This design was run with a modified .lib file in place of the original IHP SG13G2 PDK's. Gate delays, capacitances and power were changed (see the excerpt below), so these are not the results of the original IHP SG13G2. The PDK's .lef, .gds and wire RC files are unchanged.

$ cat config.mk
export PLATFORM = ihp-sg13g2
export DESIGN_NAME = debug_panel
export DESIGN_NICKNAME = d
export VERILOG_FILES = /design/src/rtl/debug_pkg.sv /design/src/rtl/button_debounce.sv /design/src/rtl/hex_decoder.sv /design/src/rtl/debug_panel.sv
export SDC_FILE = /design/constraint.sdc
export NUM_CORES = 1
export LEC_CHECK = 0
export ABC_AREA = 1
export BUFFER_PORTS_ARGS = -buffer_cell sg13g2_buf_2
export CAP_MARGIN = 20
export CELL_PAD_IN_SITES_DETAIL_PLACEMENT = 0
export CELL_PAD_IN_SITES_GLOBAL_PLACEMENT = 1
export CORE_AREA = 24 24 465 468
export CTS_CLUSTER_DIAMETER = 40
export DETAILED_ROUTE_END_ITERATION = 12
export DIE_AREA = 0 0 489 492
export LIB_FILES = /design/modified/sg13g2_stdcell_typ_1p20V_25C.lib
export PLACE_DENSITY_LB_ADDON = 0.05
export SETUP_SLACK_MARGIN = 0.4
export SLEW_MARGIN = 0
export SYNTH_ARGS = -nofsm -noshare
export SYNTH_HDL_FRONTEND = slang
export SYNTH_SLANG_ARGS = --single-unit
$ cat constraint.sdc
create_clock -name clock -period 1.5 [get_ports clock]
set_input_delay 0.225 -clock clock [delete_from_list [all_inputs] [get_ports clock]]
set_output_delay 0.225 -clock clock [all_outputs]
set_load 0.01 [all_outputs]
$ cat src/rtl/debug_pkg.sv
// Shared definitions for the debug panel: view modes, derived widths and
// the active-low 7-segment code table (segment a in bit 0, g in bit 6).
package debug_pkg;

   typedef enum logic [1:0] {
      MODE_MANUAL     = 2'b00,
      MODE_AUTO       = 2'b01,
      MODE_FREEZE     = 2'b10,
      MODE_MANUAL_ALT = 2'b11
   } mode_t;

   function automatic int cur_w(input int n_words);
      return (n_words > 1) ? $clog2(n_words) : 1;
   endfunction

   function automatic int bsel_w(input int word_w);
      return ($clog2(word_w / 8) > 1) ? $clog2(word_w / 8) : 1;
   endfunction

   function automatic int digits(input int word_w);
      return word_w / 4;
   endfunction

   function automatic logic [6:0] seg7(input logic [3:0] d);
      case (d)
         4'h0: return 7'h40;
         4'h1: return 7'h79;
         4'h2: return 7'h24;
         4'h3: return 7'h30;
         4'h4: return 7'h19;
         4'h5: return 7'h12;
         4'h6: return 7'h02;
         4'h7: return 7'h78;
         4'h8: return 7'h00;
         4'h9: return 7'h10;
         4'hA: return 7'h08;
         4'hB: return 7'h03;
         4'hC: return 7'h46;
         4'hD: return 7'h21;
         4'hE: return 7'h06;
         default: return 7'h0E;
      endcase
   endfunction

endpackage

$ cat src/rtl/button_debounce.sv
// Active-low push-button: 2-flop synchroniser, debouncer and a one-cycle
// pulse on each accepted press.
module button_debounce #(
   parameter int unsigned DEBOUNCE_CYCLES = 250000
) (
   input  logic clock,
   input  logic resetn,
   input  logic btn_n,
   output logic press
);

   localparam int unsigned CNT_W = (DEBOUNCE_CYCLES > 1) ? $clog2(DEBOUNCE_CYCLES) : 1;
   localparam logic [CNT_W-1:0] CNT_LAST = CNT_W'(DEBOUNCE_CYCLES - 1);

   logic             sync_a, sync_b, level, armed;
   logic [CNT_W-1:0] cnt;
   logic             target, accept;

   // Until a stable release is seen after reset, only a high level counts,
   // so a button held through reset never yields a press.
   always_comb begin
      target = armed ? ~level : 1'b1;
      accept = (sync_b == target) && (cnt == CNT_LAST);
   end

   always_ff @(posedge clock or negedge resetn) begin
      if (!resetn) begin
         sync_a <= 1'b1;
         sync_b <= 1'b1;
         level  <= 1'b1;
         armed  <= 1'b0;
         cnt    <= '0;
         press  <= 1'b0;
      end else begin
         sync_a <= btn_n;
         sync_b <= sync_a;
         press  <= 1'b0;
         if (sync_b != target) begin
            cnt <= '0;
         end else if (accept) begin
            cnt   <= '0;
            armed <= 1'b1;
            if (armed) begin
               level <= sync_b;
               press <= ~sync_b;
            end
         end else begin
            cnt <= cnt + 1'b1;
         end
      end
   end

endmodule

$ cat src/rtl/hex_decoder.sv
// One hex digit to its active-low 7-segment pattern.
module hex_decoder
   import debug_pkg::*;
(
   input  logic [3:0] digit,
   output logic [6:0] seg_n
);

   always_comb seg_n = seg7(digit);

endmodule

$ cat src/rtl/debug_panel.sv
// Switch register plus a cursor-driven viewer over a bus of probe words,
// with manual, auto-scroll and freeze modes and 7-segment output.
module debug_panel
   import debug_pkg::*;
#(
   parameter int unsigned WORD_W          = 16,
   parameter int unsigned N_WORDS         = 32,
   parameter int unsigned DEBOUNCE_CYCLES = 250000,
   parameter int unsigned SCROLL_PERIOD   = 50000000,
   localparam int unsigned CUR_W          = cur_w(N_WORDS),
   localparam int unsigned BSEL_W         = bsel_w(WORD_W),
   localparam int unsigned DIGITS         = digits(WORD_W)
) (
   input  logic                      clock,
   input  logic                      resetn,
   input  logic [7:0]                sw,
   input  logic [BSEL_W-1:0]         byte_sel,
   input  logic                      btn_load,
   input  logic                      btn_next,
   input  logic                      btn_prev,
   input  logic [1:0]                mode,
   input  logic [N_WORDS*WORD_W-1:0] probe,
   output logic [WORD_W-1:0]         switch_word,
   output logic [CUR_W-1:0]          cursor,
   output logic [WORD_W-1:0]         view_word,
   output logic [7*DIGITS-1:0]       hex_word,
   output logic [13:0]               hex_cursor,
   output logic                      frozen,
   output logic                      nonzero
);

   localparam int unsigned SC_W = (SCROLL_PERIOD > 1) ? $clog2(SCROLL_PERIOD) : 1;
   localparam logic [SC_W-1:0]  SC_LAST  = SC_W'(SCROLL_PERIOD - 1);
   localparam logic [CUR_W-1:0] CUR_LAST = CUR_W'(N_WORDS - 1);

   logic                      load_p, next_p, prev_p;
   logic [N_WORDS*WORD_W-1:0] snapshot;
   logic [SC_W-1:0]           scroll_cnt, scroll_nxt;
   logic [CUR_W-1:0]          cursor_nxt, cur_inc, cur_dec;
   logic [WORD_W-1:0]         sw_nxt, live_sel, snap_sel;
   logic [7:0]                cur_ext;
   logic                      auto_on, freeze_on, scroll_tc;
   mode_t                     mode_v;

   button_debounce #(.DEBOUNCE_CYCLES(DEBOUNCE_CYCLES)) u_db_load (
      .clock(clock), .resetn(resetn), .btn_n(btn_load), .press(load_p));
   button_debounce #(.DEBOUNCE_CYCLES(DEBOUNCE_CYCLES)) u_db_next (
      .clock(clock), .resetn(resetn), .btn_n(btn_next), .press(next_p));
   button_debounce #(.DEBOUNCE_CYCLES(DEBOUNCE_CYCLES)) u_db_prev (
      .clock(clock), .resetn(resetn), .btn_n(btn_prev), .press(prev_p));

   always_comb begin
      mode_v    = mode_t'(mode);
      auto_on   = (mode_v == MODE_AUTO);
      freeze_on = (mode_v == MODE_FREEZE);
      scroll_tc = auto_on && (scroll_cnt == SC_LAST);
      cur_inc   = (cursor == CUR_LAST) ? '0 : cursor + 1'b1;
      cur_dec   = (cursor == '0) ? CUR_LAST : cursor - 1'b1;

      // Buttons take priority over the scroll step and restart its count.
      cursor_nxt = cursor;
      if (next_p && !prev_p)      cursor_nxt = cur_inc;
      else if (prev_p && !next_p) cursor_nxt = cur_dec;
      else if (!next_p && !prev_p && scroll_tc) cursor_nxt = cur_inc;

      if (!auto_on || next_p || prev_p || scroll_tc) scroll_nxt = '0;
      else                                           scroll_nxt = scroll_cnt + 1'b1;

      sw_nxt = switch_word;
      if (load_p) begin
         for (int unsigned b = 0; b < WORD_W / 8; b++) begin
            if (32'(byte_sel) == b) sw_nxt[b*8 +: 8] = sw;
         end
      end

      live_sel = '0;
      snap_sel = '0;
      for (int unsigned k = 0; k < N_WORDS; k++) begin
         if (cursor == CUR_W'(k)) begin
            live_sel = probe[k*WORD_W +: WORD_W];
            snap_sel = snapshot[k*WORD_W +: WORD_W];
         end
      end

      cur_ext = '0;
      cur_ext[CUR_W-1:0] = cursor;
   end

   always_ff @(posedge clock or negedge resetn) begin
      if (!resetn) begin
         switch_word <= '0;
         cursor      <= '0;
         view_word   <= '0;
         snapshot    <= '0;
         scroll_cnt  <= '0;
         frozen      <= 1'b0;
      end else begin
         switch_word <= sw_nxt;
         cursor      <= cursor_nxt;
         scroll_cnt  <= scroll_nxt;
         frozen      <= freeze_on;
         view_word   <= frozen ? snap_sel : live_sel;
         if (freeze_on && !frozen) snapshot <= probe;
      end
   end

   assign nonzero = |switch_word;

   for (genvar g = 0; g < DIGITS; g++) begin : g_hex_word
      hex_decoder u_hex (.digit(view_word[4*g +: 4]), .seg_n(hex_word[7*g +: 7]));
   end

   hex_decoder u_hex_cur_lo (.digit(cur_ext[3:0]), .seg_n(hex_cursor[6:0]));
   hex_decoder u_hex_cur_hi (.digit(cur_ext[7:4]), .seg_n(hex_cursor[13:7]));

endmodule

$ cat ihp-sg13g2_excerpts/config.mk
# Some lines of ihp-sg13g2/config.mk
# A value set with ?= is a default, which the design's own settings replace.
export DONT_USE_CELLS += \
sg13g2_lgcp_1 \
sg13g2_sighold \
sg13g2_slgcp_1 \
sg13g2_dfrbp_2
export MIN_ROUTING_LAYER    ?= Metal2
export MAX_ROUTING_LAYER    ?= Metal5
$ cat ihp-sg13g2_excerpts/tech.lef
# Some lines of ihp-sg13g2/lef/sg13g2_tech.lef
LAYER Metal1
  TYPE ROUTING ;
  DIRECTION HORIZONTAL ;
  PITCH 0.42 ;
  WIDTH 0.16 ;
END Metal1
LAYER Metal2
  TYPE ROUTING ;
  DIRECTION VERTICAL ;
  PITCH 0.48 ;
  WIDTH 0.20 ;
END Metal2
LAYER Metal3
  TYPE ROUTING ;
  DIRECTION HORIZONTAL ;
  PITCH 0.42 ;
  WIDTH 0.20 ;
END Metal3
LAYER Metal4
  TYPE ROUTING ;
  DIRECTION VERTICAL ;
  PITCH 0.48 ;
  WIDTH 0.20 ;
END Metal4
LAYER Metal5
  TYPE ROUTING ;
  DIRECTION HORIZONTAL ;
  PITCH 0.42 ;
  WIDTH 0.20 ;
END Metal5
# Some lines of ihp-sg13g2/lef/sg13g2_stdcell.lef
SITE CoreSite
  CLASS CORE ;
  SIZE 0.48 BY 3.78 ;
END CoreSite
$ cat ihp-sg13g2_excerpts/setRC.tcl
# Some lines of ihp-sg13g2/setRC.tcl
# Resistance in kohm and capacitance in pF, per um of wire. Final timing uses extracted values instead.
set_layer_rc -layer Metal2 -resistance 2.53519E-03 -capacitance 1.69121E-04
set_layer_rc -layer Metal3 -resistance 1.54329E-03 -capacitance 1.82832E-04
set_layer_rc -layer Metal4 -resistance 6.31424E-04 -capacitance 1.66454E-04
set_layer_rc -layer Metal5 -resistance 6.84051E-04 -capacitance 8.57431E-05
set_wire_rc -signal -resistance 2.07259E-03 -capacitance 1.73072E-04
set_wire_rc -clock -resistance 2.48603E-03 -capacitance 1.44812E-04
$ cat ihp-sg13g2_excerpts/modified/cells.lib
/* modified .lib (not the original values) */
/* Excerpt of the modified library that the flow read. It holds, for a selection of cell families,
   the type with the most total area after synthesis of the first run. Some cells of the worst setup
   path after layout of the first run are included. Some of that path's arcs have their delay table,
   with only the index points near the path's slews and loads. Where several tables fit an arc's
   edges, the slowest sets its delay; tables that set no delay on this path are left out. The other
   tables are samples, cut to their first index points. Other cells, attributes and tables are
   omitted. */
/* /design/modified/sg13g2_stdcell_typ_1p20V_25C.lib (modified) */
library (sg13g2_stdcell_typ_1p20V_25C) {
  delay_model : table_lookup;
  capacitive_load_unit (1,pf);
  leakage_power_unit : "1pW";
  time_unit : "1ns";
  voltage_unit : "1V";
  nom_voltage : 1.2;
  power_lut_template (POWER_7x7ds1) {
    variable_1 : input_transition_time;
    variable_2 : total_output_net_capacitance;
  }
  lu_table_template (TIMING_DELAY_7x7ds1) {
    variable_1 : input_net_transition;
    variable_2 : total_output_net_capacitance;
  }
  power_lut_template (passive_POWER_7x1ds1) {
    variable_1 : input_transition_time;
  }
  cell (sg13g2_a21oi_1) {
    area : 9.072;
    pin (Y) {
      direction : "output";
      function : "!((A1*A2)+B1)";
      max_capacitance : 0.3;
      timing () {
        related_pin : "B1";
        timing_sense : negative_unate;
        timing_type : combinational;
        when : "(A1 * !A2)";
        cell_fall (TIMING_DELAY_7x7ds1) {
          index_1 ("0.0186, 0.0966");
          index_2 ("0.001, 0.0234");
          values ( \
            "0.0247098, 0.0825319", \
            "0.0488938, 0.133781" \
          );
        }
      }
    }
    pin (A1) {
      direction : "input";
      capacitance : 0.00352629;
    }
    pin (A2) {
      direction : "input";
      capacitance : 0.0035679;
    }
    pin (B1) {
      direction : "input";
      capacitance : 0.0033676;
    }
  }
  cell (sg13g2_a22oi_1) {
    area : 10.8486;
    cell_leakage_power : 101.371;
    pin (Y) {
      direction : "output";
      function : "!((A1*A2)+(B1*B2))";
      max_capacitance : 0.3;
    }
    pin (A1) {
      direction : "input";
      capacitance : 0.00363122;
    }
    pin (A2) {
      direction : "input";
      capacitance : 0.00362196;
    }
    pin (B1) {
      direction : "input";
      capacitance : 0.00355431;
    }
    pin (B2) {
      direction : "input";
      capacitance : 0.00352801;
    }
  }
  cell (sg13g2_and2_1) {
    area : 9.072;
    cell_leakage_power : 68.805;
    pin (X) {
      direction : "output";
      function : "(A*B)";
      max_capacitance : 0.3;
      timing () {
        related_pin : "A";
        timing_sense : positive_unate;
        timing_type : combinational;
        cell_rise (TIMING_DELAY_7x7ds1) {
          index_1 ("0.0186, 0.0966, 0.174");
          index_2 ("0.001, 0.0234");
          values ( \
            "0.0616567, 0.125626", \
            "0.0915931, 0.156468", \
            "0.111238, 0.176881" \
          );
        }
      }
    }
    pin (A) {
      direction : "input";
      capacitance : 0.00315277;
    }
    pin (B) {
      direction : "input";
      capacitance : 0.00314479;
    }
  }
  cell (sg13g2_buf_1) {
    area : 7.2576;
    cell_leakage_power : 45.23;
    pin (X) {
      direction : "output";
      function : "A";
      max_capacitance : 0.3;
    }
    pin (A) {
      direction : "input";
      capacitance : 0.00237656;
    }
  }
  cell (sg13g2_buf_2) {
    area : 9.072;
    pin (X) {
      direction : "output";
      function : "A";
      max_capacitance : 0.6;
      timing () {
        related_pin : "A";
        timing_sense : positive_unate;
        timing_type : combinational;
        cell_rise (TIMING_DELAY_7x7ds1) {
          index_1 ("0.0186, 0.0966");
          index_2 ("0.001, 0.0468");
          values ( \
            "0.0560683, 0.126202", \
            "0.0935084, 0.164723" \
          );
        }
      }
    }
    pin (A) {
      direction : "input";
      capacitance : 0.00275022;
    }
  }
  cell (sg13g2_dfrbpq_1) {
    area : 48.9888;
    cell_leakage_power : 301.204;
    pin (Q) {
      direction : "output";
      function : "IQ";
      max_capacitance : 0.3;
    }
    pin (CLK) {
      direction : "input";
      capacitance : 0.00246502;
      internal_power () {
        rise_power (passive_POWER_7x1ds1) {
          index_1 ("0.0186, 0.0966");
          values ( \
            "0.00927931, 0.00895482" \
          );
        }
      }
    }
    pin (D) {
      direction : "input";
      capacitance : 0.00126346;
    }
    pin (RESET_B) {
      direction : "input";
      capacitance : 0.00452713;
    }
    ff (IQ,IQN) {
      clear : "RESET_B'";
      clocked_on : "CLK";
      next_state : "D";
    }
  }
  cell (sg13g2_dfrbpq_2) {
    area : 50.8032;
    pin (Q) {
      direction : "output";
      function : "IQ";
      max_capacitance : 0.6;
      timing () {
        related_pin : "CLK";
        timing_sense : non_unate;
        timing_type : rising_edge;
        cell_rise (TIMING_DELAY_7x7ds1) {
          index_1 ("0.0186, 0.0966");
          index_2 ("0.001, 0.0468");
          values ( \
            "0.154081, 0.220105", \
            "0.188626, 0.254642" \
          );
        }
      }
    }
    pin (CLK) {
      direction : "input";
      capacitance : 0.00247336;
    }
    pin (D) {
      direction : "input";
      capacitance : 0.00126672;
    }
    pin (RESET_B) {
      direction : "input";
      capacitance : 0.00456634;
    }
    ff (IQ,IQN) {
      clear : "RESET_B'";
      clocked_on : "CLK";
      next_state : "D";
    }
  }
  cell (sg13g2_inv_1) {
    area : 5.4432;
    cell_leakage_power : 35.9118;
    pin (Y) {
      direction : "output";
      function : "!(A)";
      max_capacitance : 0.3;
    }
    pin (A) {
      direction : "input";
      capacitance : 0.00364166;
    }
  }
  cell (sg13g2_inv_8) {
    area : 18.144;
    pin (Y) {
      direction : "output";
      function : "!(A)";
      max_capacitance : 2.4;
      timing () {
        related_pin : "A";
        timing_sense : negative_unate;
        timing_type : combinational;
        cell_fall (TIMING_DELAY_7x7ds1) {
          index_1 ("0.0186, 0.0966, 0.174");
          index_2 ("0.001, 0.1872");
          values ( \
            "0.0176902, 0.080269", \
            "0.0345041, 0.130853", \
            "0.0429789, 0.168534" \
          );
        }
      }
    }
    pin (A) {
      direction : "input";
      capacitance : 0.0285124;
    }
  }
  cell (sg13g2_mux2_1) {
    area : 18.144;
    cell_leakage_power : 177.364;
    pin (X) {
      direction : "output";
      function : "(!S*A0)+(S*A1)";
      max_capacitance : 0.3;
      timing () {
        related_pin : "A0";
        timing_sense : positive_unate;
        timing_type : combinational;
        cell_rise (TIMING_DELAY_7x7ds1) {
          index_1 ("0.0186, 0.0966");
          index_2 ("0.001, 0.0234");
          values ( \
            "0.0489904, 0.092782", \
            "0.0710123, 0.11501" \
          );
        }
      }
      internal_power () {
        related_pin : "S";
        rise_power (POWER_7x7ds1) {
          index_1 ("0.0186, 0.0966, 0.174");
          index_2 ("0.001, 0.0234");
          values ( \
            "0.00771525, 0.00803876", \
            "0.00763762, 0.00794472", \
            "0.0076111, 0.00785802" \
          );
        }
      }
    }
    pin (A0) {
      direction : "input";
      capacitance : 0.00269713;
    }
    pin (A1) {
      direction : "input";
      capacitance : 0.00279807;
    }
    pin (S) {
      direction : "input";
      capacitance : 0.0048988;
    }
  }
  cell (sg13g2_nand2_1) {
    area : 7.2576;
    cell_leakage_power : 31.6858;
    pin (Y) {
      direction : "output";
      function : "!(A*B)";
      max_capacitance : 0.3;
      timing () {
        related_pin : "A";
        timing_sense : negative_unate;
        timing_type : combinational;
        cell_rise (TIMING_DELAY_7x7ds1) {
          index_1 ("0.0186, 0.0966, 0.174");
          index_2 ("0.001, 0.0234");
          values ( \
            "0.0249898, 0.0955463", \
            "0.0480762, 0.142464", \
            "0.0595972, 0.179639" \
          );
        }
      }
    }
    pin (A) {
      direction : "input";
      capacitance : 0.00395372;
    }
    pin (B) {
      direction : "input";
      capacitance : 0.00408002;
    }
  }
  cell (sg13g2_nor2_1) {
    area : 7.2576;
    cell_leakage_power : 67.9973;
    pin (Y) {
      direction : "output";
      function : "!(A+B)";
      max_capacitance : 0.3;
      internal_power () {
        related_pin : "B";
        rise_power (POWER_7x7ds1) {
          index_1 ("0.0186, 0.0966, 0.174");
          index_2 ("0.001, 0.0234");
          values ( \
            "0.0023832, 0.00282896", \
            "0.0022942, 0.00255872", \
            "0.00245861, 0.00253512" \
          );
        }
      }
    }
    pin (A) {
      direction : "input";
      capacitance : 0.00389207;
    }
    pin (B) {
      direction : "input";
      capacitance : 0.0037364;
    }
  }
  cell (sg13g2_nor3_1) {
    area : 9.072;
    pin (Y) {
      direction : "output";
      function : "!(A+B+C)";
      max_capacitance : 0.3;
      timing () {
        related_pin : "C";
        timing_sense : negative_unate;
        timing_type : combinational;
        cell_rise (TIMING_DELAY_7x7ds1) {
          index_1 ("0.0186, 0.0966");
          index_2 ("0.001, 0.0234");
          values ( \
            "0.0368299, 0.171455", \
            "0.0535518, 0.191164" \
          );
        }
      }
    }
    pin (A) {
      direction : "input";
      capacitance : 0.00385405;
    }
    pin (B) {
      direction : "input";
      capacitance : 0.00386849;
    }
    pin (C) {
      direction : "input";
      capacitance : 0.00371041;
    }
  }
  cell (sg13g2_o21ai_1) {
    area : 9.072;
    cell_leakage_power : 96.2464;
    pin (Y) {
      direction : "output";
      function : "!((A1+A2)*B1)";
      max_capacitance : 0.3;
      timing () {
        related_pin : "A1";
        timing_sense : negative_unate;
        timing_type : combinational;
        cell_rise (TIMING_DELAY_7x7ds1) {
          index_1 ("0.0186, 0.0966");
          index_2 ("0.001, 0.0234, 0.039");
          values ( \
            "0.0581521, 0.194555, 0.287956", \
            "0.082953, 0.222748, 0.316395" \
          );
        }
      }
    }
    pin (A1) {
      direction : "input";
      capacitance : 0.00377614;
    }
    pin (A2) {
      direction : "input";
      capacitance : 0.00374147;
    }
    pin (B1) {
      direction : "input";
      capacitance : 0.00359479;
    }
  }
  cell (sg13g2_or2_1) {
    area : 9.072;
    cell_leakage_power : 47.1069;
    pin (X) {
      direction : "output";
      function : "(A+B)";
      max_capacitance : 0.3;
      timing () {
        related_pin : "A";
        timing_sense : positive_unate;
        timing_type : combinational;
        cell_rise (TIMING_DELAY_7x7ds1) {
          index_1 ("0.0186, 0.0966, 0.174");
          index_2 ("0.001, 0.0234, 0.039");
          values ( \
            "0.0411477, 0.0893089, 0.121015", \
            "0.0682772, 0.11682, 0.148565", \
            "0.0857728, 0.134951, 0.166666" \
          );
        }
      }
    }
    pin (A) {
      direction : "input";
      capacitance : 0.00251812;
    }
    pin (B) {
      direction : "input";
      capacitance : 0.00234306;
    }
  }
  cell (sg13g2_tiehi) {
    area : 7.2576;
    cell_leakage_power : 38.9043;
    pin (L_HI) {
      direction : "output";
      function : "1";
    }
  }
  cell (sg13g2_xnor2_1) {
    area : 14.5152;
    cell_leakage_power : 161.657;
    pin (Y) {
      direction : "output";
      function : "!(A^B)";
      max_capacitance : 0.3;
      timing () {
        related_pin : "B";
        timing_sense : non_unate;
        timing_type : combinational;
        cell_rise (TIMING_DELAY_7x7ds1) {
          index_1 ("0.0186, 0.0966, 0.174");
          index_2 ("0.001, 0.0234, 0.039");
          values ( \
            "0.0358264, 0.13696, 0.205377", \
            "0.0573337, 0.164329, 0.232967", \
            "0.0708222, 0.190378, 0.259752" \
          );
        }
      }
    }
    pin (A) {
      direction : "input";
      capacitance : 0.00663371;
    }
    pin (B) {
      direction : "input";
      capacitance : 0.00600421;
    }
  }
}
(results with the modified .lib)
After elaboration in Yosys (flattened, before gate mapping)
Memory sizes are Yosys's and may differ from the RTL's.
Index checks and enable logic that the tools add are counted.
{"block": "op_classes", "mux": 89, "add_sub_neg": 6, "n_bitwise": 10, "n_eq_ne": 43, "n_shift": 0, "n_lt_le_gt_ge": 0, "n_div": 0, "n_mul": 0, "n_reduce_logical": 27}
{"op": "16-bit 2-to-1 mux", "n": 65}
{"op": "18-bit 2-to-1 mux", "n": 6}
{"op": "5-bit == test, second input constant", "n": 16}
{"op": "18-bit by 1-bit adder with 18-bit output, second input constant", "n": 3}
{"op": "18-bit == test, second input constant", "n": 3}
{"op": "5-bit by 4-bit == test with 1-bit output, second input constant", "n": 8}
{"op": "26-bit by 1-bit adder with 26-bit output, second input constant", "n": 1}
{"op": "26-bit == test, second input constant", "n": 1}
{"op": "26-bit 2-to-1 mux", "n": 1}
{"op": "5-bit 2-to-1 mux", "n": 5}
{"op": "5-bit by 3-bit == test with 1-bit output, second input constant", "n": 4}
{"op": "16-bit OR reduction", "n": 1}
{"op": "1-bit 2-to-1 mux", "n": 12}
{"op": "5-bit by 2-bit == test with 1-bit output, second input constant", "n": 2}
{"op": "1-bit NOT", "n": 10}
{"op": "2-bit AND reduction", "n": 5}
{"op": "1-bit logical AND", "n": 9}
{"op": "3-bit AND reduction", "n": 3}
{"op": "5-bit by 1-bit adder with 5-bit output, second input constant", "n": 1}
{"op": "5-bit by 1-bit == test with 1-bit output, second input constant", "n": 1}
{"op": "5-bit zero test", "n": 1}
{"op": "5-bit by 1-bit subtractor with 5-bit output, second input constant", "n": 1}
{"op": "1-bit zero test", "n": 4}
{"op": "1-bit == test", "n": 3}
{"op": "5 further kinds", "n": 9}
{"block": "totals", "ram_bits": 0, "inputBits": 528, "memories": 6, "rom_bits": 672, "output_inout_bits": 81, "register_bits": 645, "latch_bits": 0}
{"memory": "(no name shown)", "words": 16, "width": 7, "rd": 1, "rd_ports_with_merged_regs": 0, "wr": 0, "line_no": "debug_pkg.sv:25", "text": "case (d)"}
{"memory": "(no name shown)", "words": 16, "width": 7, "rd": 1, "rd_ports_with_merged_regs": 0, "wr": 0, "line_no": "debug_pkg.sv:25"}
{"memory": "(no name shown)", "words": 16, "width": 7, "rd": 1, "rd_ports_with_merged_regs": 0, "wr": 0, "line_no": "debug_pkg.sv:25"}
{"memory": "(no name shown)", "words": 16, "width": 7, "rd": 1, "rd_ports_with_merged_regs": 0, "wr": 0, "line_no": "debug_pkg.sv:25"}
{"memory": "(no name shown)", "words": 16, "width": 7, "rd": 1, "rd_ports_with_merged_regs": 0, "wr": 0, "line_no": "debug_pkg.sv:25"}
{"memory": "(no name shown)", "words": 16, "width": 7, "rd": 1, "rd_ports_with_merged_regs": 0, "wr": 0, "line_no": "debug_pkg.sv:25"}

Depth between registers and ports, before layout
Gate-level depths: netlist of the first run.
{"block": "logic_depth", "ltp_word": 34, "depth_mapped": 17, "mapped_depth_nobuf": 17}

Modules after synthesis
Synthesis of the first run repeated with hierarchy kept, for this count alone.
{"block": "unflattened", "hier_cells": 3404, "area_unflattened_um2": 58822.9}
{"module": "debug_panel", "n_inst": 1, "cells_per_inst": 2838, "seq_area_each_um2": 28217.5, "area_per_inst_um2": 51106.2}
{"module": "button_debounce", "n_inst": 3, "cells_per_inst": 115, "seq_area_each_um2": 1126.7, "area_per_inst_um2": 1903.3}
{"module": "hex_decoder at g_hex_word[1].u_hex ...", "n_inst": 4, "cells_per_inst": 37, "seq_area_each_um2": 0.0, "area_per_inst_um2": 335.7}
{"module": "hex_decoder at g_hex_word[0].u_hex", "n_inst": 1, "cells_per_inst": 37, "seq_area_each_um2": 0.0, "area_per_inst_um2": 332.0}
{"module": "hex_decoder at g_hex_word[2].u_hex", "n_inst": 1, "cells_per_inst": 36, "seq_area_each_um2": 0.0, "area_per_inst_um2": 332.0}

Least setup slack after synthesis of the first run
No wires, ideal clock.
{"block": "synth_timing", "path_type": "flip-flop to flip-flop", "start": "register u_db_load.cnt[0]", "end": "register u_db_load.cnt[17]", "arrival_time_ns": 1.408, "setup_slack_ns": -0.022, "required_time_ns": 1.386, "path_buffers": 0, "stages_incl_launch_ff": 18, "synth_period_minus_slack_ns": 1.522, "cell_sequence": "dfrbpq_1 > and2_1 > nand2_2 > nor2_2 > inv_4 > nor3_2 > nand2_2 > nor3_2 > nor2b_1 > nand2_2 > nor2b_2 > nor2b_2 > nand2_1 > nor2b_2 > nand2_2 > nor2_1 > nor2_1 > nor3_1"}
{"block": "synth_between", "elab_chain_len": 4, "elab_cells_between_ends": 5, "cone_classes": "add/sub (1); eq/ne (1); mux (2); reduce/logical (1)"}
{"element": "from (decl)", "line_no": "button_debounce.sv:16", "text": "logic [CNT_W-1:0] cnt;"}
{"element": "from (signal assigned)", "line_no": "button_debounce.sv:48", "text": "cnt <= cnt + 1'b1;"}
{"element": "branches (longest 2 deep; another with 18-bit by 1-bit adder with 18-bit output)"}
{"element": "18-bit 2-to-1 mux *", "line_no": "button_debounce.sv:40", "text": "end else if (accept) begin"}
{"element": "18-bit 2-to-1 mux *", "line_no": "button_debounce.sv:38", "text": "if (sync_b != target) begin"}
Every way passes the cells marked *.
A chain may end at the register's enable or synchronous reset.

Final worst setup path of the first run
{"block": "layout_timing", "start": "register cursor[1]", "end": "register cursor[2]"}
{"block": "layout_between", "elab_chain_len": 5, "elab_cells_between_ends": 9, "cone_classes": "add/sub (2); eq/ne (1); mux (5); reduce/logical (1)"}
{"element": "from (decl)", "line_no": "debug_panel.sv:24", "text": "output logic [CUR_W-1:0] cursor,"}
{"element": "from (signal assigned)", "line_no": "debug_panel.sv:99", "text": "cursor <= cursor_nxt;"}
{"element": "5-bit by 1-bit adder with 5-bit output / 5-bit == test (equally long branches)", "line_no": "debug_panel.sv:57", "text": "cur_inc = (cursor == CUR_LAST) ? '0 : cursor + 1'b1;"}
{"element": "5-bit 2-to-1 mux", "line_no": "debug_panel.sv:57"}
{"element": "5-bit 2-to-1 mux", "line_no": "debug_panel.sv:64", "text": "else if (!next_p && !prev_p && scroll_tc) cursor_nxt = cur_inc;"}
{"element": "5-bit 2-to-1 mux", "line_no": "debug_panel.sv:63", "text": "else if (prev_p && !next_p) cursor_nxt = cur_dec;"}
{"element": "5-bit 2-to-1 mux *", "line_no": "debug_panel.sv:62", "text": "if (next_p && !prev_p) cursor_nxt = cur_inc;"}
Mark *: on every way between the ends. The rest lies on a longest branch, timed or not. The select of a mux whose other input is x is not followed.

Use of the excerpt's cells after synthesis of the first run
{"cell_type": "dfrbpq_1", "n": 645, "total_area_um2": 31597.8}
{"cell_type": "mux2_1", "n": 382, "total_area_um2": 6931.0}
{"cell_type": "nor2_1", "n": 477, "total_area_um2": 3461.9}
{"cell_type": "a22oi_1", "n": 261, "total_area_um2": 2831.5}
{"cell_type": "inv_1", "n": 344, "total_area_um2": 1872.5}
{"cell_type": "a21oi_1", "n": 202, "total_area_um2": 1832.5}
{"cell_type": "nand2_1", "n": 160, "total_area_um2": 1161.2}
{"cell_type": "buf_1", "n": 155, "total_area_um2": 1124.9}
{"cell_type": "nor3_1", "n": 113, "total_area_um2": 1025.1}
{"cell_type": "buf_2", "n": 47, "total_area_um2": 426.4}
{"cell_type": "o21ai_1", "n": 15, "total_area_um2": 136.1}
{"cell_type": "and2_1", "n": 13, "total_area_um2": 117.9}
{"cell_type": "xnor2_1", "n": 7, "total_area_um2": 101.6}
{"cell_type": "or2_1", "n": 1, "total_area_um2": 9.1}
{"cell_type": "tiehi", "n": 1, "total_area_um2": 7.3}
{"cell_type": "other types (19)", "n": 485, "total_area_um2": 5396.0}
{"cell_type": "total", "n": 3308, "total_area_um2": 58032.8}

Slew, load and delay along the final worst setup path of the first run
Loads are pin plus wire capacitance. Wire resistance can move a delay away from a plain table lookup.
{"block": "layout_launch", "path_type": "flip-flop to flip-flop", "launch_clk_at_ns": 0.4189}
{"cell_type": "dfrbpq_2", "pins": "CLK -> Q", "edge_in_out": "rise -> rise", "input_wire_delay_ns": 0.0000, "input_slew_ns": 0.0203, "load_pF": 0.0200, "cell_delay_ns": 0.1822}
{"cell_type": "buf_8", "pins": "A -> X", "edge_in_out": "rise -> rise", "input_wire_delay_ns": 0.0001, "input_slew_ns": 0.0486, "load_pF": 0.0357, "cell_delay_ns": 0.0838}
{"cell_type": "inv_8", "pins": "A -> Y", "edge_in_out": "rise -> fall", "input_wire_delay_ns": 0.0006, "input_slew_ns": 0.0313, "load_pF": 0.0231, "cell_delay_ns": 0.0285}
{"cell_type": "nor2_2", "pins": "A -> Y", "edge_in_out": "fall -> rise", "input_wire_delay_ns": 0.0002, "input_slew_ns": 0.0187, "load_pF": 0.0165, "cell_delay_ns": 0.0573}
{"cell_type": "buf_2", "pins": "A -> X", "edge_in_out": "rise -> rise", "input_wire_delay_ns": 0.0001, "input_slew_ns": 0.0563, "load_pF": 0.0145, "cell_delay_ns": 0.0949}
{"cell_type": "xnor2_1", "pins": "B -> Y", "edge_in_out": "rise -> rise", "input_wire_delay_ns": 0.0002, "input_slew_ns": 0.0410, "load_pF": 0.0121, "cell_delay_ns": 0.0927}
{"cell_type": "buf_1", "pins": "A -> X", "edge_in_out": "rise -> rise", "input_wire_delay_ns": 0.0002, "input_slew_ns": 0.0959, "load_pF": 0.0098, "cell_delay_ns": 0.1087}
{"cell_type": "buf_1", "pins": "A -> X", "edge_in_out": "rise -> rise", "input_wire_delay_ns": 0.0002, "input_slew_ns": 0.0503, "load_pF": 0.0055, "cell_delay_ns": 0.0765}
{"cell_type": "buf_2", "pins": "A -> X", "edge_in_out": "rise -> rise", "input_wire_delay_ns": 0.0000, "input_slew_ns": 0.0327, "load_pF": 0.0094, "cell_delay_ns": 0.0756}
{"cell_type": "buf_2", "pins": "A -> X", "edge_in_out": "rise -> rise", "input_wire_delay_ns": 0.0002, "input_slew_ns": 0.0307, "load_pF": 0.0102, "cell_delay_ns": 0.0760}
{"cell_type": "buf_2", "pins": "A -> X", "edge_in_out": "rise -> rise", "input_wire_delay_ns": 0.0002, "input_slew_ns": 0.0322, "load_pF": 0.0105, "cell_delay_ns": 0.0771}
{"cell_type": "buf_2", "pins": "A -> X", "edge_in_out": "rise -> rise", "input_wire_delay_ns": 0.0002, "input_slew_ns": 0.0328, "load_pF": 0.0072, "cell_delay_ns": 0.0723}
{"cell_type": "buf_2", "pins": "A -> X", "edge_in_out": "rise -> rise", "input_wire_delay_ns": 0.0001, "input_slew_ns": 0.0267, "load_pF": 0.0112, "cell_delay_ns": 0.0756}
{"cell_type": "buf_2", "pins": "A -> X", "edge_in_out": "rise -> rise", "input_wire_delay_ns": 0.0003, "input_slew_ns": 0.0339, "load_pF": 0.0053, "cell_delay_ns": 0.0700}
{"cell_type": "buf_2", "pins": "A -> X", "edge_in_out": "rise -> rise", "input_wire_delay_ns": 0.0000, "input_slew_ns": 0.0234, "load_pF": 0.0076, "cell_delay_ns": 0.0684}
{"cell_type": "buf_2", "pins": "A -> X", "edge_in_out": "rise -> rise", "input_wire_delay_ns": 0.0001, "input_slew_ns": 0.0271, "load_pF": 0.0050, "cell_delay_ns": 0.0662}
{"cell_type": "buf_1", "pins": "A -> X", "edge_in_out": "rise -> rise", "input_wire_delay_ns": 0.0000, "input_slew_ns": 0.0226, "load_pF": 0.0030, "cell_delay_ns": 0.0572}
{"cell_type": "buf_1", "pins": "A -> X", "edge_in_out": "rise -> rise", "input_wire_delay_ns": 0.0000, "input_slew_ns": 0.0223, "load_pF": 0.0035, "cell_delay_ns": 0.0587}
{"cell_type": "buf_1", "pins": "A -> X", "edge_in_out": "rise -> rise", "input_wire_delay_ns": 0.0000, "input_slew_ns": 0.0243, "load_pF": 0.0063, "cell_delay_ns": 0.0678}
{"cell_type": "buf_2", "pins": "A -> X", "edge_in_out": "rise -> rise", "input_wire_delay_ns": 0.0001, "input_slew_ns": 0.0349, "load_pF": 0.0093, "cell_delay_ns": 0.0766}
{"cell_type": "nor2_1", "pins": "B -> Y", "edge_in_out": "rise -> fall", "input_wire_delay_ns": 0.0001, "input_slew_ns": 0.0306, "load_pF": 0.0042, "cell_delay_ns": 0.0221}
{"cell_type": "nor3_1", "pins": "C -> Y", "edge_in_out": "fall -> rise", "input_wire_delay_ns": 0.0000, "input_slew_ns": 0.0397, "load_pF": 0.0051, "cell_delay_ns": 0.0663}
{"cell_type": "a21oi_1", "pins": "B1 -> Y", "edge_in_out": "rise -> fall", "input_wire_delay_ns": 0.0000, "input_slew_ns": 0.0687, "load_pF": 0.0051, "cell_delay_ns": 0.0540}
{"cell_type": "inv_1", "pins": "A -> Y", "edge_in_out": "fall -> rise", "input_wire_delay_ns": 0.0000, "input_slew_ns": 0.0563, "load_pF": 0.0016, "cell_delay_ns": 0.0353}
{"block": "layout_capture", "arrival_time_ns": 2.1656, "required_time_ns": 1.8135, "setup_slack_ns": -0.3521}

(results with the modified .lib)
==> results of run 1 <==
where the power goes:
group	total [mW]	switching [mW]	internal, mW
Clock	31.3	8.15	23.2
Combinational	5.21	2.17	3.04
Sequential	23.0	1.12	21.8
Total	59.5	11.4	48.1
synth_stat cells:
| library cell | number | share of area [%] |
|---|---|---|
| dfrbpq_1 | 645 | 54 |
| nor2_1 | 477 | 6.0 |
| mux2_1 | 382 | 12 |
| inv_1 | 344 | 3.2 |
| a22oi_1 | 261 | 4.9 |
| a21oi_1 | 202 | 3.2 |
| nand2_1 | 160 | 2.0 |
| buf_1 | 155 | 1.9 |
| nor2b_1 | 122 | 1.9 |
| nor3_1 | 113 | 1.8 |
| nand4_1 | 98 | 1.8 |
| a221oi_1 | 78 | 2.0 |
| nor4_1 | 73 | 1.4 |
| buf_2 | 47 | 0.73 |
| nand3_1 | 45 | 0.70 |
| nand2_2 | 16 | 0.30 |
| o21ai_1 | 15 | 0.23 |
| and2_1 | 13 | 0.20 |
| nor2b_2 | 11 | 0.24 |
| buf_4 | 7 | 0.18 |
| nand3b_1 | 7 | 0.15 |
| xnor2_1 | 7 | 0.18 |
| nor3_2 | 6 | 0.17 |
| nand2b_1 | 4 | 0.063 |
| nor4_2 | 4 | 0.15 |
| a21o_1 | 3 | 0.066 |
| and4_1 | 3 | 0.075 |
| and3_1 | 2 | 0.044 |
| inv_2 | 2 | 0.025 |
| nor2_2 | 2 | 0.038 |
| inv_4 | 1 | 0.019 |
| or2_1 | 1 | 0.016 |
| tiehi | 1 | 0.013 |
| tielo | 1 | 0.013 |
flip-flops by register name (all words and copies together), names as in the netlist, 5 cells and up:
signal and flops:
cursor 5, view_word 16, u_db_load.cnt 18, scroll_cnt 26, switch_word 16, u_db_next.cnt 18, snapshot 512, u_db_prev.cnt 18
cell families (layout without fill, tap and decap cells):
| family | count (synthesis) | in the layout | share of synthesized area (%) |
|---|---|---|---|
| and+or+nand+nor | 1157 | 1157 | 17.0 |
| DFF | 645 | 645 | 54.4 |
| AOI/OAI and AO/OA | 559 | 559 | 10.3 |
| buffers and inverters | 556 | 2730 | 6.12 |
| muxes | 382 | 382 | 11.9 |
| xor gates and xnor gates | 7 | 7 | 0.175 |
| other | 2 | 4 | 0.0250 |
metrics by stage:
stage | power (mW) | TNS, ns
after global placement | 26.8 | -0.881
after CTS | 59.2 | -3.97
after detailed placement | 26.8 | -1.48
after floorplan | 24.5 | 0
final | 59.5 | -3.66
after global routing | 60.9 | -9.46
routing by layer:
metal / GRT usage [%] / up-vias / wire, µm / share of wire [%]
Metal5: 0.128 / - / 729 / 0.28
Metal4: 0.915 / 25 / 11900 / 4.7
Metal2: 31.0 / 16799 / 128000 / 50
Metal3: 21.7 / 1190 / 115000 / 45
Metal1: - / 16365 / - / -
critical path, cell delays in order, from the launching register on:
cell and delay (ns):
dfrbpq_2 0.18, buf_8 0.08, inv_8 0.03, nor2_2 0.06, buf_2 0.09, xnor2_1 0.09
buf_1 0.11, buf_1 0.08, buf_2 0.08, buf_2 0.08, buf_2 0.08, buf_2 0.07
buf_2 0.08, buf_2 0.07, buf_2 0.07, buf_2 0.07, buf_1 0.06, buf_1 0.06
buf_1 0.07, buf_2 0.08, nor2_1 0.02, nor3_1 0.07, a21oi_1 0.05, inv_1 0.04
what timing repair did:
action / in CTS / in global routing
endpoints found under the hold margin: 486 / 0
resized for setup: 420 / 325
pin swaps: 127 / 171
hold buffers: 480 / 0
setup endpoints to repair: 565 / 509
setup buffers: 187 / 103
final timing paths:
| check | startpoint | to | cells past startpoint |
|---|---|---|---|
| max | cursor[1] | cursor[2] | 23 |
| min | btn_load | u_db_load.sync_a | 2 |
| max reg2reg | cursor[1] | cursor[2] | 23 |
| min reg2reg | u_db_prev.sync_a | u_db_prev.sync_b | 0 |
| max in group asynchronous | resetn | snapshot[460] | 4 |
| min in group asynchronous | resetn | snapshot[286] | 2 |
layout make-up:
type	count	area, µm²	share of cell area (%)
Multi-Input combinational cell	2105	24100	25.0
Sequential cell	645	31700	32.9
Clock buffer	295	10800	11.2
Tie cell	3	21.8	0.0226
Antenna cell	1	5.44	0.00565
Clock inverter	31	254	0.264
Inverter	347	2320	2.41
Timing Repair Buffer	2057	27200	28.2
==> impl_metrics.py, run 1 <==
metrics = {
    "drt": {
        "drt_first_pass_iters": 5,
        "routedWlPerCell_um": 46.7,
        "drt-vias-per-instance": 6.27,
        "via_count": 34379,
        "postRouteAntennaNets": 0,
        "drt_iter0_drc": 2189,
        "drt-total-wl_um": 256000,
        "post-route-drc-count": 0,
    },
    "timing": {
        "slew_headroom_pct": 85.4,
        "holdWs_ns": 0.0608,
        "worst_slack_ns": -0.352,
        "finalCritPeriodShare_pct": 123,
        "period_needed_ns": 1.85,
        "fanout_violations": 1,
        "fmax_ghz": 0.540,
        "worst_slew_pin_tran_ns": 0.367,
        "setup_viol_count_final": 30,
        "hold_viol_final": 0,
        "clock_skew_ns": 0.0146,
        "rsz0062_at_grt": "true",
        "max_slew_violation_total_from_the_final_report": 0,
    },
    "cts": {
        "tritoncts": "done",
        "ctsHtreeMaxLevel": 5,
        "cts-buffers-inserted": 210,
        "clock_latency_ns": 0.43,
        "ctsRootBufferMaster": "buf_16",
        "clock_sink_count": 645,
        "ctsLongestPathBuffers": 4,
        "cts.reportedPaths.clkPinSlew_ns": 0.02,
    },
    "setup_path": {
        "start_kind": "flip-flop",
        "cp_data_arrival_time_ns": 2.17,
        "cp.required_ns": 1.81,
        "reg2reg_slack_ns": -0.35,
        "capturing_element_type_of_the_critical_path": "flip-flop",
        "path_class": "reg2reg",
        "path_max_fanout": 3,
    },
    "final_layout": {
        "finalNonFillerCells": 5484,
        "layout_commonest_cell": "buf_2",
        "final_core_util_pct": 49.9,
        "postLayoutCellArea_um2": 96400,
        "num-fill-cells": 10779,
        "share_of_layout_cells_above_drive_strength_1_pct": 34.6,
        "area.growth.synth_to_final_pct": 66.0,
        "most_frequent_cells_in_the_layout": "buf_2 (803), dfrbpq_1 (591), dlygate4sd3_1 (480)",
        "nNetsFinal": 5897,
    },
    "power_and_ir_drop": {
        "power.ir.vdd_worst_v": 0.0332,
        "power.density_cell_area_nw_per_um2": 618,
        "total_leakage_power_nw": 4460,
    },
    "run": {
        "drv_cap": 0,
    },
    "grt": {
        "antenna_violations_before_repair": 2,
        "grt_pass1_vias": 35910,
        "grt_use_total_pct": 13.2,
        "grt_pass1_wl_um": 341000,
        "overflow": 0,
        "grt_start_max_net_pins": 17,
    },
    "synth": {
        "synth.distinct_cells": 34,
        "yosysWarningCount": 1,
        "synth_sequential_area_ratio_pct": 54.4,
        "syn_area_um2": 58000,
        "ys_ff_latch": 645,
        "synthesis.instances": 3308,
        "syn_avg_cell_area_um2": 17.5,
    },
    "place": {
        "detailed_place_hpwl_um": 203000,
        "detailed_place.area_um2": 70500,
        "routabilityCongestion": 0.556,
        "dp_worst_slack_ns": -0.160,
        "io_buffer_count": 605,
        "placed_cells": 4387,
    },
    "floorplan": {
        "tap-cell-count": 0,
        "floorplan.core_area_um2": 193000,
        "ios": 609,
        "number_of_placement_rows": 116,
        "initial_utilization_pct": 30.0,
        "dieArea_um2": 241000,
        "die_width_um": 489,
        "die_h_um": 492,
    },
    "hold_path": {
        "worst_hold_path_type": "in2reg",
    },
    "run_status": {
        "failed_checks": "max-fanout violations, negative setup slack",
        "outcome": "finished, violations left",
    },
}
Note: power is estimated with default switching activity, not from simulation.
==> inputs of run 2 (changes only) <==
--- a/config.mk
+++ b/config.mk
@@ -6,7 +6,7 @@
 export NUM_CORES = 1
 export LEC_CHECK = 0
 export ABC_AREA = 1
-export BUFFER_PORTS_ARGS = -buffer_cell sg13g2_buf_2
+export BUFFER_PORTS_ARGS = -buffer_cell sg13g2_buf_1
 export CAP_MARGIN = 20
 export CELL_PAD_IN_SITES_DETAIL_PLACEMENT = 0
 export CELL_PAD_IN_SITES_GLOBAL_PLACEMENT = 1
(results with the modified .lib)
==> impl_metrics.py, run 2 (same netlist as run 1, synthesis figures left out) <==
metrics = {
    "setup_path": {
        "crit_path_max_incr_delay_ns": 0.22,
        "critical_path.cell_chain": "buf_2 -> nor2_2 -> nor2b_2 -> inv_2 -> buf_1 -> buf_1 -> buf_1 -> buf_1 -> nor2_2 -> buf_8 -> buf_16 -> a22oi_1 -> nand3b_1 -> nor4_2 -> nand3b_1 -> nor4_1 -> nor2_1",
        "cp_data_arrival_time_ns": 2.06,
        "path_max_fanout": 5,
        "critPathSlowestCell": "dfrbpq_2",
        "capturing_element_type_of_the_critical_path": "flip-flop",
        "cp.required_ns": 1.82,
        "critical_path_buf_inv_count": 8,
        "timing.critical_path.max_delay_family": "simple AND/OR/NAND/NOR gates",
        "critPathMostFrequentCell": "buf_1",
        "start_kind": "flip-flop",
        "path_class": "reg2reg",
    },
    "final_layout": {
        "final_core_util_pct": 49.2,
        "most_frequent_cells_in_the_layout": "buf_1 (915), dfrbpq_1 (595), dlygate4sd3_1 (483)",
        "finalNonFillerCells": 5438,
        "largest-register": "snapshot",
        "layout_commonest_cell": "buf_1",
        "diodes": 0,
        "area.growth.synth_to_final_pct": 63.7,
        "share_of_layout_cells_above_drive_strength_1_pct": 24.4,
        "reg.largest.list": "snapshot: 512 flops, scroll_cnt: 26 flops",
        "regArea_um2": 31700,
        "largest_register_ffs": 512,
        "nNetsFinal": 5834,
        "num-fill-cells": 11058,
        "multi_input_comb_area_um2": 24100,
    },
    "floorplan": {
        "initial_utilization_pct": 30.0,
        "ios": 609,
        "dieArea_um2": 241000,
        "floorplan.core_area_um2": 193000,
        "die_width_um": 489,
        "tap-cell-count": 0,
        "number_of_placement_rows": 116,
        "die_h_um": 492,
    },
    "grt": {
        "grt_pass1_vias": 35219,
        "antenna_violations_before_repair": 4,
        "grt_use_total_pct": 13.0,
        "overflow": 0,
        "grt_pass1_wl_um": 334000,
        "metal2_usage_pct": 30.4,
        "busiest_layer": "Metal2",
        "grt_start_max_net_pins": 17,
        "grt_use_metal4_pct": 0.574,
        "metal3_usage_pct": 22.0,
    },
    "drt": {
        "metal4_length_um": 8570,
        "drt_iter0_drc": 1954,
        "wl_metal3_um": 116000,
        "drt-vias-per-instance": 6.12,
        "routedWlPerCell_um": 46.2,
        "postRouteAntennaNets": 0,
        "drt-total-wl_um": 251000,
        "drt_first_pass_iters": 5,
        "drt-metal2-wl_um": 126000,
        "via_count": 33304,
        "post-route-drc-count": 0,
    },
    "timing": {
        "period_needed_ns": 1.74,
        "fin_tns_setup_ns": -3.27,
        "fanout_violations": 1,
        "holdWs_ns": 0.0693,
        "rsz0062_at_grt": "true",
        "setup_viol_count_final": 22,
        "max_slew_violation_total_from_the_final_report": 0,
        "fmax_ghz": 0.575,
        "finalCritPeriodShare_pct": 116,
        "hold_viol_final": 0,
        "worst_slew_pin_tran_ns": 0.455,
        "clock_skew_ns": 0.0143,
        "worst_slack_ns": -0.239,
        "slew_headroom_pct": 81.9,
    },
    "power_and_ir_drop": {
        "p_comb_share_pct": 8.0,
        "p_sw_mw": 11.7,
        "pwr-share-seq_pct": 37.4,
        "total_leakage_power_nw": 4470,
        "power.density_cell_area_nw_per_um2": 645,
        "power.ir.vdd_worst_v": 0.0191,
        "pwr-share-clk_pct": 54.6,
        "swShare_pct": 19.0,
        "intPower_mw": 49.6,
    },
    "run_status": {
        "failed_checks": "max-fanout violations, negative setup slack",
        "outcome": "finished, violations left",
    },
    "cts": {
        "cts.reportedPaths.clkPinSlew_ns": 0.02,
        "ctsRootBufferMaster": "buf_16",
        "ctsLongestPathBuffers": 4,
        "clock_latency_ns": 0.43,
        "cts-buffers-inserted": 218,
        "tritoncts": "done",
        "ctsHtreeMaxLevel": 5,
        "clock_sink_count": 645,
    },
    "place": {
        "routabilityCongestion": 0.548,
        "dp_worst_slack_ns": -0.348,
        "placed_cells": 4407,
        "detailed_place_hpwl_um": 201000,
        "io_buffer_count": 605,
    },
    "hold_path": {
        "worst_hold_path_type": "in2reg",
    },
    "run": {
        "drv_cap": 0,
    },
}
[run 2: changes by cell type in the layout (fill, tap and decap cells not counted), moves of 6 or more]
cell     change
buf_2      -522
buf_1      +500
buf_8       -36
buf_16      +17
inv_1        +9
nor2_1       +8
nor2_2       -8
nand2_1      +6
nand2_2      -6
[run 2: per-layer routing]
| metal | share of wire [%] | vias up |
|---|---|---|
| Metal1 | - | 16249 |
| Metal2 | 50 | 16188 |
| Metal3 | 46 | 855 |
| Metal4 | 3.4 | 12 |
| Metal5 | 0.070 | - |
[run 2: tightest hold or removal path, cell delays in order]
cell     delay [ns]
buf_1          0.09
inv_1          0.07
a21oi_1        0.07
[run 2: worst paths after layout]
kind                            slack (ns)             start  depth (start not counted)          endpoint
worst max-delay path                 -0.24         cursor[1]                         17      view_word[7]
worst min-delay path                  0.07        probe[260]                          3     snapshot[260]
worst max register to register       -0.24         cursor[1]                         17      view_word[7]
worst min register to register        0.18  u_db_prev.sync_a                          0  u_db_prev.sync_b
max in group asynchronous             0.74            resetn                          4      snapshot[39]
min in group asynchronous             0.19            resetn                          2      snapshot[85]
[run 2: power groups by stage]
| stage | Sequential, mW | Combinational, mW | Clock [mW] |
|---|---|---|---|
| 2_1_floorplan | 22.5 | 1.93 | 0 |
| 3_3_place_gp | 23.0 | 3.57 | 0 |
| 3_5_place_dp | 23.0 | 3.58 | 0 |
| 4_1_cts | 22.9 | 4.63 | 33.4 |
| 5_1_grt | 23.1 | 5.28 | 34.4 |
| 6_report | 22.9 | 4.92 | 33.5 |
[run 2: cell type report]
type                    count  share of cell area [%]
tie cells                   3                  0.0229
repair buffers           1986                    26.4
flip-flops and latches    645                    33.4
inverters                 347                    2.36
clock inverters            28                   0.225
clock buffers             324                    12.2
multi-input cells        2105                    25.4
[run 2: what timing repair did]
item / in CTS / in global routing
hold buffers: 482 / 1
setup buffers: 126 / 70
pin swaps: 145 / 109
endpoints found under the hold margin: 488 / 1
endpoints found under the setup margin: 536 / 563
gates resized for setup: 447 / 303
[run 2: stage by stage]
step / power, mW / area [µm²]
floorplan: 24.5 / 59400
global placement: 26.6 / 69000
detailed placement: 26.6 / 69000
CTS: 61.0 / 92400
global route: 62.7 / 95000
finish: 61.3 / 95000
